[config.mk]
export PLATFORM = ihp-sg13g2
export DESIGN_NAME = fetch_redirect
export DESIGN_NICKNAME = d
export VERILOG_FILES = /design/src/rtl/fetch_redirect_pkg.sv /design/src/rtl/fetch_bht.sv /design/src/rtl/fetch_redirect.sv
export SDC_FILE = /design/constraint.sdc
export NUM_CORES = 1
export LEC_CHECK = 0
export ABC_CLOCK_PERIOD_IN_PS = 1500
export BUFFER_PORTS_ARGS = -buffer_cell sg13g2_buf_1
export CORE_ASPECT_RATIO = 1.2
export CORE_MARGIN = 20
export CORE_UTILIZATION = 48
export DETAILED_ROUTE_END_ITERATION = 10
export PLACE_DENSITY_LB_ADDON = 0.3
export SLEW_MARGIN = 15
export SYNTH_ARGS = -nofsm -noshare
export SYNTH_HDL_FRONTEND = slang
export SYNTH_SLANG_ARGS = --single-unit
[constraint.sdc]
create_clock -name clk -period 1.5 [get_ports clk]
set_input_delay 0.075 -clock clk [delete_from_list [all_inputs] [get_ports clk]]
set_output_delay 0.075 -clock clk [all_outputs]
set_load 0.1 [all_outputs]
[src/rtl/fetch_redirect_pkg.sv]
// Shared definitions for the fetch/redirect slice: PC width, opcode constants
// and the 2-bit branch history counter type with its saturating step.
package fetch_redirect_pkg;

  localparam int PC_W = 14;

  localparam logic [5:0] OPE_J    = 6'b000010;
  localparam logic [5:0] OPE_JAL  = 6'b000110;
  localparam logic [5:0] OPE_JR   = 6'b001000;
  localparam logic [5:0] OPE_JALR = 6'b001001;

  // Conditional branches: low opcode bits 10 with a non-zero upper pair.
  localparam logic [1:0] BR_LO_BITS  = 2'b10;
  localparam logic [1:0] BR_HI_NONE  = 2'b00;

  typedef logic [PC_W-1:0] pc_t;
  typedef logic [1:0]      ctr_t;

  localparam ctr_t CTR_INIT = 2'b01;

  function automatic logic is_jump(input logic [5:0] ope);
    return (ope == OPE_J) || (ope == OPE_JAL);
  endfunction

  function automatic logic is_cond_branch(input logic [5:0] ope);
    return (ope[1:0] == BR_LO_BITS) && (ope[5:4] != BR_HI_NONE);
  endfunction

  function automatic ctr_t ctr_step(input ctr_t c, input logic taken);
    if (taken) begin
      return (c == 2'b11) ? c : c + 2'd1;
    end
    return (c == 2'b00) ? c : c - 2'd1;
  endfunction

endpackage

[src/rtl/fetch_bht.sv]
// Branch history table: 2^IDX saturating 2-bit counters, one asynchronous read
// port, one synchronous update port, all counters reinitialised under reset.
module fetch_bht
  import fetch_redirect_pkg::*;
#(
  parameter int IDX = 8
) (
  input  logic           clk,
  input  logic           rstn,
  input  logic [IDX-1:0] rd_idx,
  output ctr_t           rd_ctr,
  input  logic           upd_en,
  input  logic [IDX-1:0] upd_idx,
  input  logic           upd_taken
);

  localparam int DEPTH = 2 ** IDX;

  ctr_t ctr_q [DEPTH];

  // The read returns the stored value, so a same-cycle update is not visible yet.
  assign rd_ctr = ctr_q[rd_idx];

  generate
    for (genvar gi = 0; gi < DEPTH; gi++) begin : g_ctr
      ctr_t ctr_reg;

      always_ff @(posedge clk) begin
        if (!rstn) begin
          ctr_reg <= CTR_INIT;
        end else if (upd_en && (upd_idx == IDX'(gi))) begin
          ctr_reg <= ctr_step(ctr_reg, upd_taken);
        end
      end

      assign ctr_q[gi] = ctr_reg;
    end
  endgenerate

endmodule

[src/rtl/fetch_redirect.sv]
// Fetch PC generation with hazard/jump/predicted-branch redirects and a
// one-bubble squash. Branch prediction is built only with FETCH_REDIRECT_BHT_EN.
module fetch_redirect
  import fetch_redirect_pkg::*;
#(
  parameter int BHT_IDX = 8
) (
  input  logic            clk,
  input  logic            rstn,
  input  logic            stall,
  input  logic            b_is_hazard,
  input  logic [PC_W-1:0] b_addr,
  input  logic            b_is_b_ope,
  input  logic            b_is_branch,
  input  logic [PC_W-1:0] b_w_pc,
  input  logic [31:0]     inst,
  output logic [PC_W-1:0] fetch_pc,
  output logic            fetch_en,
  output logic [PC_W-1:0] pc,
  output logic            inst_valid,
  output logic            pred_taken
);

  logic [5:0] ope;
  pc_t        imm_pc;
  pc_t        fetch_pc_reg;
  pc_t        fetch_pc_next;
  pc_t        pc_reg;
  logic       valid_reg;
  logic       redirect;

  assign ope    = inst[31:26];
  assign imm_pc = inst[PC_W-1:0];

`ifdef FETCH_REDIRECT_BHT_EN
  ctr_t rd_ctr;
  logic pred_bit_reg;
  logic unused_bits;

  fetch_bht #(
    .IDX(BHT_IDX)
  ) u_bht (
    .clk      (clk),
    .rstn     (rstn),
    .rd_idx   (fetch_pc_reg[BHT_IDX-1:0]),
    .rd_ctr   (rd_ctr),
    .upd_en   (b_is_b_ope),
    .upd_idx  (b_w_pc[BHT_IDX-1:0]),
    .upd_taken(b_is_branch)
  );

  // The counter is sampled as the address is issued, so it lines up with the
  // returning instruction and naturally holds across a stall.
  always_ff @(posedge clk) begin
    if (!rstn) begin
      pred_bit_reg <= 1'b0;
    end else if (fetch_en) begin
      pred_bit_reg <= rd_ctr[1];
    end
  end

  assign pred_taken  = valid_reg & is_cond_branch(ope) & pred_bit_reg;
  assign unused_bits = ^{inst[25:PC_W], b_w_pc, rd_ctr[0]};
`else
  logic unused_bits;

  assign pred_taken  = 1'b0;
  assign unused_bits = ^{inst[25:PC_W], b_is_b_ope, b_is_branch, b_w_pc, 1'(BHT_IDX)};
`endif

  assign fetch_en = ~stall | b_is_hazard;

  always_comb begin
    redirect      = 1'b1;
    fetch_pc_next = fetch_pc_reg + pc_t'(1);
    if (b_is_hazard) begin
      fetch_pc_next = b_addr;
    end else if ((valid_reg && is_jump(ope)) || pred_taken) begin
      fetch_pc_next = imm_pc;
    end else begin
      redirect = 1'b0;
    end
  end

  // Any redirect squashes the fall-through address already in flight.
  always_ff @(posedge clk) begin
    if (!rstn) begin
      fetch_pc_reg <= '0;
      pc_reg       <= '0;
      valid_reg    <= 1'b0;
    end else if (fetch_en) begin
      fetch_pc_reg <= fetch_pc_next;
      pc_reg       <= fetch_pc_reg;
      valid_reg    <= ~redirect;
    end
  end

  assign fetch_pc   = fetch_pc_reg;
  assign pc         = pc_reg;
  assign inst_valid = valid_reg;

endmodule

==> flow_summary.yaml, run 1 <==
synthesis:
  syn_area_um2: 3290
  yosysWarningCount: 1
  ys_seq_area_share_pct: 43.2
  synth_most_common_cell: "o21ai_1"
  synth_top_area_share_pct: 43.2
  synth_area_leader_cell: "dfrbpq_1"
  synth_cell_types: 24
  synthTopCellsByCount: "o21ai_1, dfrbpq_1, a21oi_1"
  syn_area_per_cell_um2: 14.4
  synth_ff_type: "dfrbpq_1"
  synth_area_leaders: "dfrbpq_1, o21ai_1, a21oi_1, nand4_1, nand2_1"
  syn_inst: 228
  synth_seq_cells: 29
clock_tree:
  cts_root_buffer: "buf_4"
  hold_buffers: 0
  cts_made_buffers: 9
  cts_resized: 0
  clock_latency_ns: 0.22
  cts_tree: "done"
  clk_pin_slew_ns: 0.04
  cts.sink_count: 29
  clock_path_buffers: 2
  postCtsSetupRepairBufs: 0
  cts.htree.levels: 3
critical_path:
  critPathMaxFanout: 7
  crit_arrival_ns: 1.22
  cp.required_ns: 1.58
  path_class: "register to register"
  end_kind: "register"
  startpoint_type: "register"
detailed_routing:
  vias_per_cell: 5.56
  route.antenna.remaining_nets: 0
  drt_iter0_drc: 111
  dr_total_vias: 1897
  wl_um: 7690
  wl_per_cell_um: 22.5
  drc: 0
  first_pass_iters: 4
global_route:
  antenna_found_initial: 0
  grt_overflow_total: 0
  grt.total_usage_pct: 7.28
  grt_pass1_vias: 1942
  grt_max_degree: 9
  grt_pass1_wl_um: 12300
place:
  preCtsSetupSlack_ns: 0.390
  gp_congestion: 0.548
  port-buffer-count: 66
  hpwl_um: 6360
pwr:
  cellPowerDensity_nw_per_um2: 454
  vdd_drop_max_mv: 11.0
  leakage_uw: 0.160
sta:
  relSlewSlack_pct: 82.6
  rsz0062_at_grt: "false"
  clock.fmax_mhz: 883
  hold_ws_ns: 0.0373
  worst_pin_slew_ns: 0.435
  slew_viol_final: 0
  layout_min_cycle_time_ns: 1.13
  skew_ns: 0.00431
  min_period_over_period_pct: 75.5
  drv_fanout: 0
  setup_viol: 0
  final_hold_viol_count: 0
  fin_ws_ns: 0.368
  timing.setup.tns_ns: 0
finish:
  nets: 406
  diodes: 0
  fillCellCount: 380
  area_delta_synth_final_pct: 26.9
  final_layout_size_suffix_gt1_share_pct: 3.23
die:
  die-area_um2: 15100
  core_um2: 6550
  start_util_pct: 50.2
  fp.dieW_um: 116
  row_count: 23
  fp.dieH_um: 131
  io_pins: 97
  taps: 0
job:
  maxCapViolations: 0
outcome:
  status: "finished, final reports clean"
worst_hold_path:
  min-delay-path-class: "input port to register"
## final timing paths
check | start | end | slack (ns) | depth (start not counted)
setup / recovery | inst_valid | fetch_pc[1] | 0.37 | 5
hold reg to reg | pc[6] | pc[6] | 0.29 | 2
hold / removal | b_addr[3] | fetch_pc[3] | 0.04 | 3
setup reg to reg | inst_valid | fetch_pc[1] | 0.37 | 5
## placed cells by master (no fill, tap or decap)
cell type	netlist	final
nor4_1	5	5
nand2_1	18	18
xor2_1	4	4
nor2b_1	13	13
buf_8	0	1
nor2_1	9	9
nand3_1	11	11
nand4_1	13	13
a21o_1	8	8
nor3_1	4	4
buf_2	8	1
nand2b_1	2	2
inv_1	7	10
buf_1	11	90
a21oi_1	23	23
a221oi_1	4	4
tiehi	1	29
xnor2_1	7	7
o21ai_1	38	38
dfrbpq_1	29	29
buf_4	0	9
tielo	1	1
a22oi_1	2	2
and3_1	3	3
and2_1	5	5
or2_1	2	2
## where the power goes
group          switching [µW]  total (µW)  internal [µW]
Clock                     179         404            224
Combinational             275         359           84.2
Sequential               31.4        1130           1100
## per-layer routing
metal,wire length (µm),share of wire [%],track usage [%],up-vias
Metal1,-,-,-,1027
Metal2,4200,55,19.9,837
Metal3,3320,43,10.4,33
Metal4,166,2.2,0,0
Metal5,0,0,0,-
## through the flow
step	util (%)	instances	area, µm²	total power [µW]
after floorplan	-	256	3490	1410
final	63.6	341	4170	1890
after CTS	63.6	341	4170	1910
after global placement	61.4	329	4020	1490
after detailed placement	61.4	329	4020	1500
after global routing	63.6	341	4170	1970
## logic make-up (layout without fill, tap and decap cells)
group / count (synthesis) / count (layout) / synth area share, %
buffers and inverters: 26 / 111 / 5.80
other: 2 / 30 / 0.442
AND/OR/NAND/NOR: 85 / 85 / 23.3
XOR/XNOR: 11 / 11 / 4.86
AO/OA/AOI/OAI: 75 / 75 / 22.4
flip-flops: 29 / 29 / 43.2
## final cells by class
class	instances	area, µm²	share of cell area, %
Clock buffer	9	131	3.13
Clock inverter	3	16.3	0.392
Inverter	7	38.1	0.914
Multi-Input combinational cell	171	1660	39.8
Sequential cell	29	1420	34.1
Tie cell	30	218	5.22
Timing Repair Buffer	92	686	16.4
## worst max-delay path: stages, from the launching register on
cell and delay (ns):
dfrbpq_1 0.20, nor2b_1 0.19, buf_1 0.18, and3_1 0.22, a221oi_1 0.10, o21ai_1 0.11
No activity file was read; power rests on OpenSTA's default activity.
==> run 2: changes to the inputs <==
- ABC_CLOCK_PERIOD_IN_PS: 1500 -> 1100
- clock period: 1.5 -> 1.1 ns (I/O delays scaled with it)
==> run 2 against run 1 <==
First-iteration DRC count rose by 13%. Wire length fell by 0.14%. Flip-flop and latch count did not move. Register-to-register slack got worse by 0.27 ns. Highest routed layer unchanged. Setup slack got worse by 0.27 ns. Global-route usage fell by 0.087 points. Largest power group unchanged. Clock skew barely moved.
==> flow_summary.yaml, run 2 (synthesized netlist as in run 1, its figures left out) <==
critical_path:
  worstReg2RegEnd: "fetch_pc[6]"
  cpMaxStageDelayCell: "dfrbpq_2"
  critPathMaxFanout: 7
  cp.required_ns: 1.17
  rrSetupSlack_ns: 0.1
  cpPeakStageDelay_ns: 0.23
  path_class: "register to register"
  path_cells: "and3_1 > nand3_1 > xor2_1 > a221oi_1"
  crit_arrival_ns: 1.08
  startpoint_type: "register"
  reg2regPathDepth: 4
  end_kind: "register"
  reg2reg_from: "fetch_pc[2]"
place:
  port-buffer-count: 66
  hpwl_um: 6260
  post-place-cells: 335
  gp_congestion: 0.571
  placed_area_um2: 4150
pwr:
  leakage_uw: 0.159
  cellPowerDensity_nw_per_um2: 613
  vdd_drop_max_mv: 3.93
detailed_routing:
  vias_per_cell: 5.52
  drt_iter0_drc: 125
  dr_total_vias: 1927
  drc: 0
  wl_um: 7680
  first_pass_iters: 4
  wl_per_cell_um: 22.0
  route.antenna.remaining_nets: 0
sta:
  rsz0062_at_grt: "false"
  drv_fanout: 0
  relSlewSlack_pct: 83.0
  min_period_over_period_pct: 91.3
  worst_pin_slew_ns: 0.425
  skew_ns: 0.00439
  setup_viol: 0
  clock.fmax_mhz: 996
  slew_viol_final: 0
  final_hold_viol_count: 0
  layout_min_cycle_time_ns: 1.00
clock_tree:
  clock_path_buffers: 2
  cts_root_buffer: "buf_4"
  clk_pin_slew_ns: 0.04
  clock_latency_ns: 0.22
  cts_tree: "done"
  cts.htree.levels: 3
  hold_buffers: 0
  cts_made_buffers: 9
  cts.sink_count: 29
finish:
  final_common_cell: "buf_1"
  final_cell_area_um2: 4310
  final_cells: 349
  layout_common_cells: "buf_1, o21ai_1, tiehi, a21oi_1"
  area_delta_synth_final_pct: 31.3
  nets: 412
  final_layout_size_suffix_gt1_share_pct: 10.3
  diodes: 0
  fillCellCount: 354
worst_hold_path:
  hp-start: "b_addr[4]"
  hold-path-cell-count: 3
  min-delay-path-class: "input port to register"
  min_to: "fetch_pc[4]"
die:
  fp.dieH_um: 131
  taps: 0
  core_um2: 6550
  die-area_um2: 15100
  row_count: 23
  io_pins: 97
  fp.dieW_um: 116
  start_util_pct: 50.2
global_route:
  grt_pass1_wl_um: 12000
  grt.total_usage_pct: 7.19
  grt_overflow_total: 0
  grt_max_degree: 9
  grt_pass1_vias: 1935
  antenna_found_initial: 0
outcome:
  status: "finished, final reports clean"
job:
  maxCapViolations: 0
[run 2: timing repair]
item	in CTS	in global routing
endpoints found under the setup margin	0	8
resized for setup	0	2
setup buffers	0	0
[run 2: report_power, final]
group / internal, µW / switching, µW
sequential: 1510 / 37.8
clock: 327 / 262
combinational: 128 / 380
[run 2: worst max path at each step]
stage                      from      endpoint  slack [ns]  depth (start not counted)
floorplan           fetch_pc[0]  fetch_pc[12]       -0.08                          4
global placement     inst_valid   fetch_pc[9]        0.09                          5
detailed placement   inst_valid   fetch_pc[9]        0.07                          5
CTS                  inst_valid   fetch_pc[9]        0.05                          5
global route        fetch_pc[2]   fetch_pc[6]        0.01                          4
finish              fetch_pc[2]   fetch_pc[6]         0.1                          4
[run 2: worst max-delay path: cells and delay by family (launching register included)]
kind	cells	cell delay, ns
and+or+nand+nor	2	0.35
DFF	1	0.23
AOI/OAI and AO/OA	1	0.15
xor gates and xnor gates	1	0.12
[run 2: metrics by stage]
step / hold slack [ns] / setup TNS, ns / utilization (%) / total power [µW] / worst slack [ns]
after floorplan: 0.158 / -0.293 / - / 1940 / -0.0821
after global placement: 0.242 / 0 / 63.3 / 2060 / 0.0870
after detailed placement: 0.238 / 0 / 63.3 / 2070 / 0.0678
after CTS: 0.00252 / 0 / 65.8 / 2660 / 0.0453
after global routing: 0.00557 / 0 / 65.9 / 2750 / 0.0101
final: 0.00516 / 0 / 65.9 / 2640 / 0.0956
[run 2: layout make-up]
type | instances | area [µm²] | share of cell area (%)
multi-input combinational | 171 | 1680 | 38.9
sequential | 29 | 1440 | 33.4
tie | 30 | 218 | 5.05
clock buffer | 11 | 145 | 3.36
inverter | 7 | 38.1 | 0.883
clock inverter | 3 | 16.3 | 0.378
timing repair buffer | 98 | 777 | 18.0
[run 2: routing by layer]
| layer | vias to the layer above | global-route usage, % | part of all wire (%) | wire length (µm) |
|---|---|---|---|---|
| Metal4 | 0 | 0 | 3.5 | 269 |
| Metal1 | 1036 | - | - | - |
| Metal3 | 72 | 10.7 | 44 | 3340 |
| Metal5 | - | 0 | 0 | 0 |
| Metal2 | 819 | 19.2 | 53 | 4060 |
==> run 3: changes to the inputs <==
- CORE_UTILIZATION: 48 -> 35
==> run 3 against run 2 <==
Final cell count rose by 1.4%. Flip-flop and latch count unchanged. Highest routed layer unchanged. Hold slack improved by 0.0061 ns. Setup slack gained 0.012 ns. Design area is 1.2% higher. Non-clock buffer count up 3. Count of clock-buffer cells in the layout rose by 2. Critical endpoint is now fetch_pc[10]. Clock skew rose by 0.00090 ns. Wire length increased by 9.2%. Register-to-register slack hardly changed. Die area grew 24%. Total power is 2.0% higher.
==> flow_summary.yaml, run 3 (synthesized netlist as in run 1, its figures left out) <==
sta:
  min_period_over_period_pct: 90.2
  slew_viol_final: 0
  worst_pin_slew_ns: 0.439
  drv_fanout: 0
  skew_ns: 0.00529
  rsz0062_at_grt: "false"
  clock.fmax_mhz: 1010
  relSlewSlack_pct: 82.5
  final_hold_viol_count: 0
  setup_viol: 0
  layout_min_cycle_time_ns: 0.992
die:
  io_pins: 97
  fp.dieH_um: 146
  row_count: 27
  fp.dieW_um: 128
  start_util_pct: 36.7
  die-area_um2: 18800
  taps: 0
  core_um2: 8960
critical_path:
  reg2reg_from: "fetch_pc[1]"
  cpMaxStageDelayCell: "dfrbpq_2"
  crit_arrival_ns: 1.09
  cp.required_ns: 1.20
  crit_start: "fetch_pc[1]"
  startpoint_type: "register"
  crit_buf_inv: 1
  crit_end: "fetch_pc[10]"
  rrSetupSlack_ns: 0.11
  worst-path-stages: 5
  path_cells: "nand4_1 > buf_1 > nor4_1 > xnor2_1 > o21ai_1"
  reg2regPathDepth: 5
  worstReg2RegEnd: "fetch_pc[10]"
  cpPeakStageDelay_ns: 0.22
  critPathMaxFanout: 7
  end_kind: "register"
  path_class: "register to register"
  crit_family: "simple AND/OR/NAND/NOR gates"
global_route:
  grt.total_usage_pct: 6.30
  antenna_found_initial: 0
  grt_pass1_wl_um: 12900
  grt_max_degree: 9
  grt_pass1_vias: 1998
  grt_overflow_total: 0
clock_tree:
  cts_root_buffer: "buf_4"
  clk_pin_slew_ns: 0.04
  clock_latency_ns: 0.22
  cts.sink_count: 29
  cts.htree.levels: 3
  cts_tree: "done"
  hold_buffers: 0
  cts_made_buffers: 9
  clock_path_buffers: 2
job:
  maxCapViolations: 0
finish:
  final_layout_size_suffix_gt1_share_pct: 10.2
  diodes: 0
  area_delta_synth_final_pct: 32.9
  layout_common_cells: "buf_1, o21ai_1, tiehi, a21oi_1"
  final_cell_area_um2: 4370
  nets: 415
  final_common_cell: "buf_1"
  fillCellCount: 573
place:
  placed_area_um2: 4180
  hpwl_um: 6800
  gp_congestion: 0.603
  port-buffer-count: 66
detailed_routing:
  dr_total_vias: 1960
  vias_per_cell: 5.54
  drc: 0
  wl_per_cell_um: 23.7
  wl_um: 8380
  drt_iter0_drc: 133
  route.antenna.remaining_nets: 0
  first_pass_iters: 4
pwr:
  leakage_uw: 0.299
  power.total_uw: 2700
  cellPowerDensity_nw_per_um2: 618
  vdd_drop_max_mv: 3.99
worst_hold_path:
  min-delay-path-class: "input port to register"
outcome:
  status: "finished, final reports clean"
run 3: layout make-up:
cell class                 count  area [µm²]  share of cell area (%)
clock buffer                  13         160                    3.66
inverter                       7        38.1                   0.873
multi-input combinational    171        1680                    38.4
sequential                    29        1440                    33.0
clock inverter                 3        16.3                   0.374
timing repair buffer         101         813                    18.6
tie                           30         218                    4.99
run 3: what timing repair did:
item,CTS,global route
resized for setup,0,2
setup buffers,0,0
endpoints found under the setup margin,0,4
endpoints found under the hold margin,0,0
run 3: worst min-delay path by stage:
stage	start	to	slack (ns)	cells after the start
after global routing	b_addr[4]	fetch_pc[4]	0.004	3
after detailed placement	b_addr[3]	fetch_pc[3]	0.24	3
after global placement	b_addr[3]	fetch_pc[3]	0.24	3
final	b_addr[3]	fetch_pc[3]	0.01	3
after CTS	b_addr[3]	fetch_pc[3]	0.002	3
after floorplan	b_addr[3]	fetch_pc[3]	0.16	2
run 3: where the power goes:
group | total, µW | internal, µW | switching, µW
Clock | 631 | 348 | 283
Combinational | 519 | 133 | 386
Sequential | 1550 | 1510 | 38.6
Total | 2700 | 1990 | 707
run 3: metrics by stage:
| step | worst slack (ns) | hold slack, ns | setup TNS, ns | std cells | utilization, % |
|---|---|---|---|---|---|
| floorplan | -0.0821 | 0.158 | -0.293 | 256 | - |
| global placement | 0.0559 | 0.238 | 0 | 338 | 46.7 |
| detailed placement | 0.0461 | 0.237 | 0 | 338 | 46.7 |
| CTS | 0.0307 | 0.00250 | 0 | 354 | 48.6 |
| global route | 0.0306 | 0.00383 | 0 | 354 | 48.7 |
| finish | 0.108 | 0.0112 | 0 | 354 | 48.7 |
run 3: per-layer routing:
metal / global-route usage [%] / routed length [µm] / vias up
Metal5: 0 / 0 / -
Metal4: 0 / 163 / 0
Metal3: 9.50 / 3700 / 32
Metal2: 16.4 / 4520 / 882
Metal1: - / - / 1046
run 3: worst reg2reg max path, stage by stage (launching register included):
cell	delay, ns
dfrbpq_2	0.22
nand4_1	0.11
buf_1	0.15
nor4_1	0.19
xnor2_1	0.13
o21ai_1	0.07
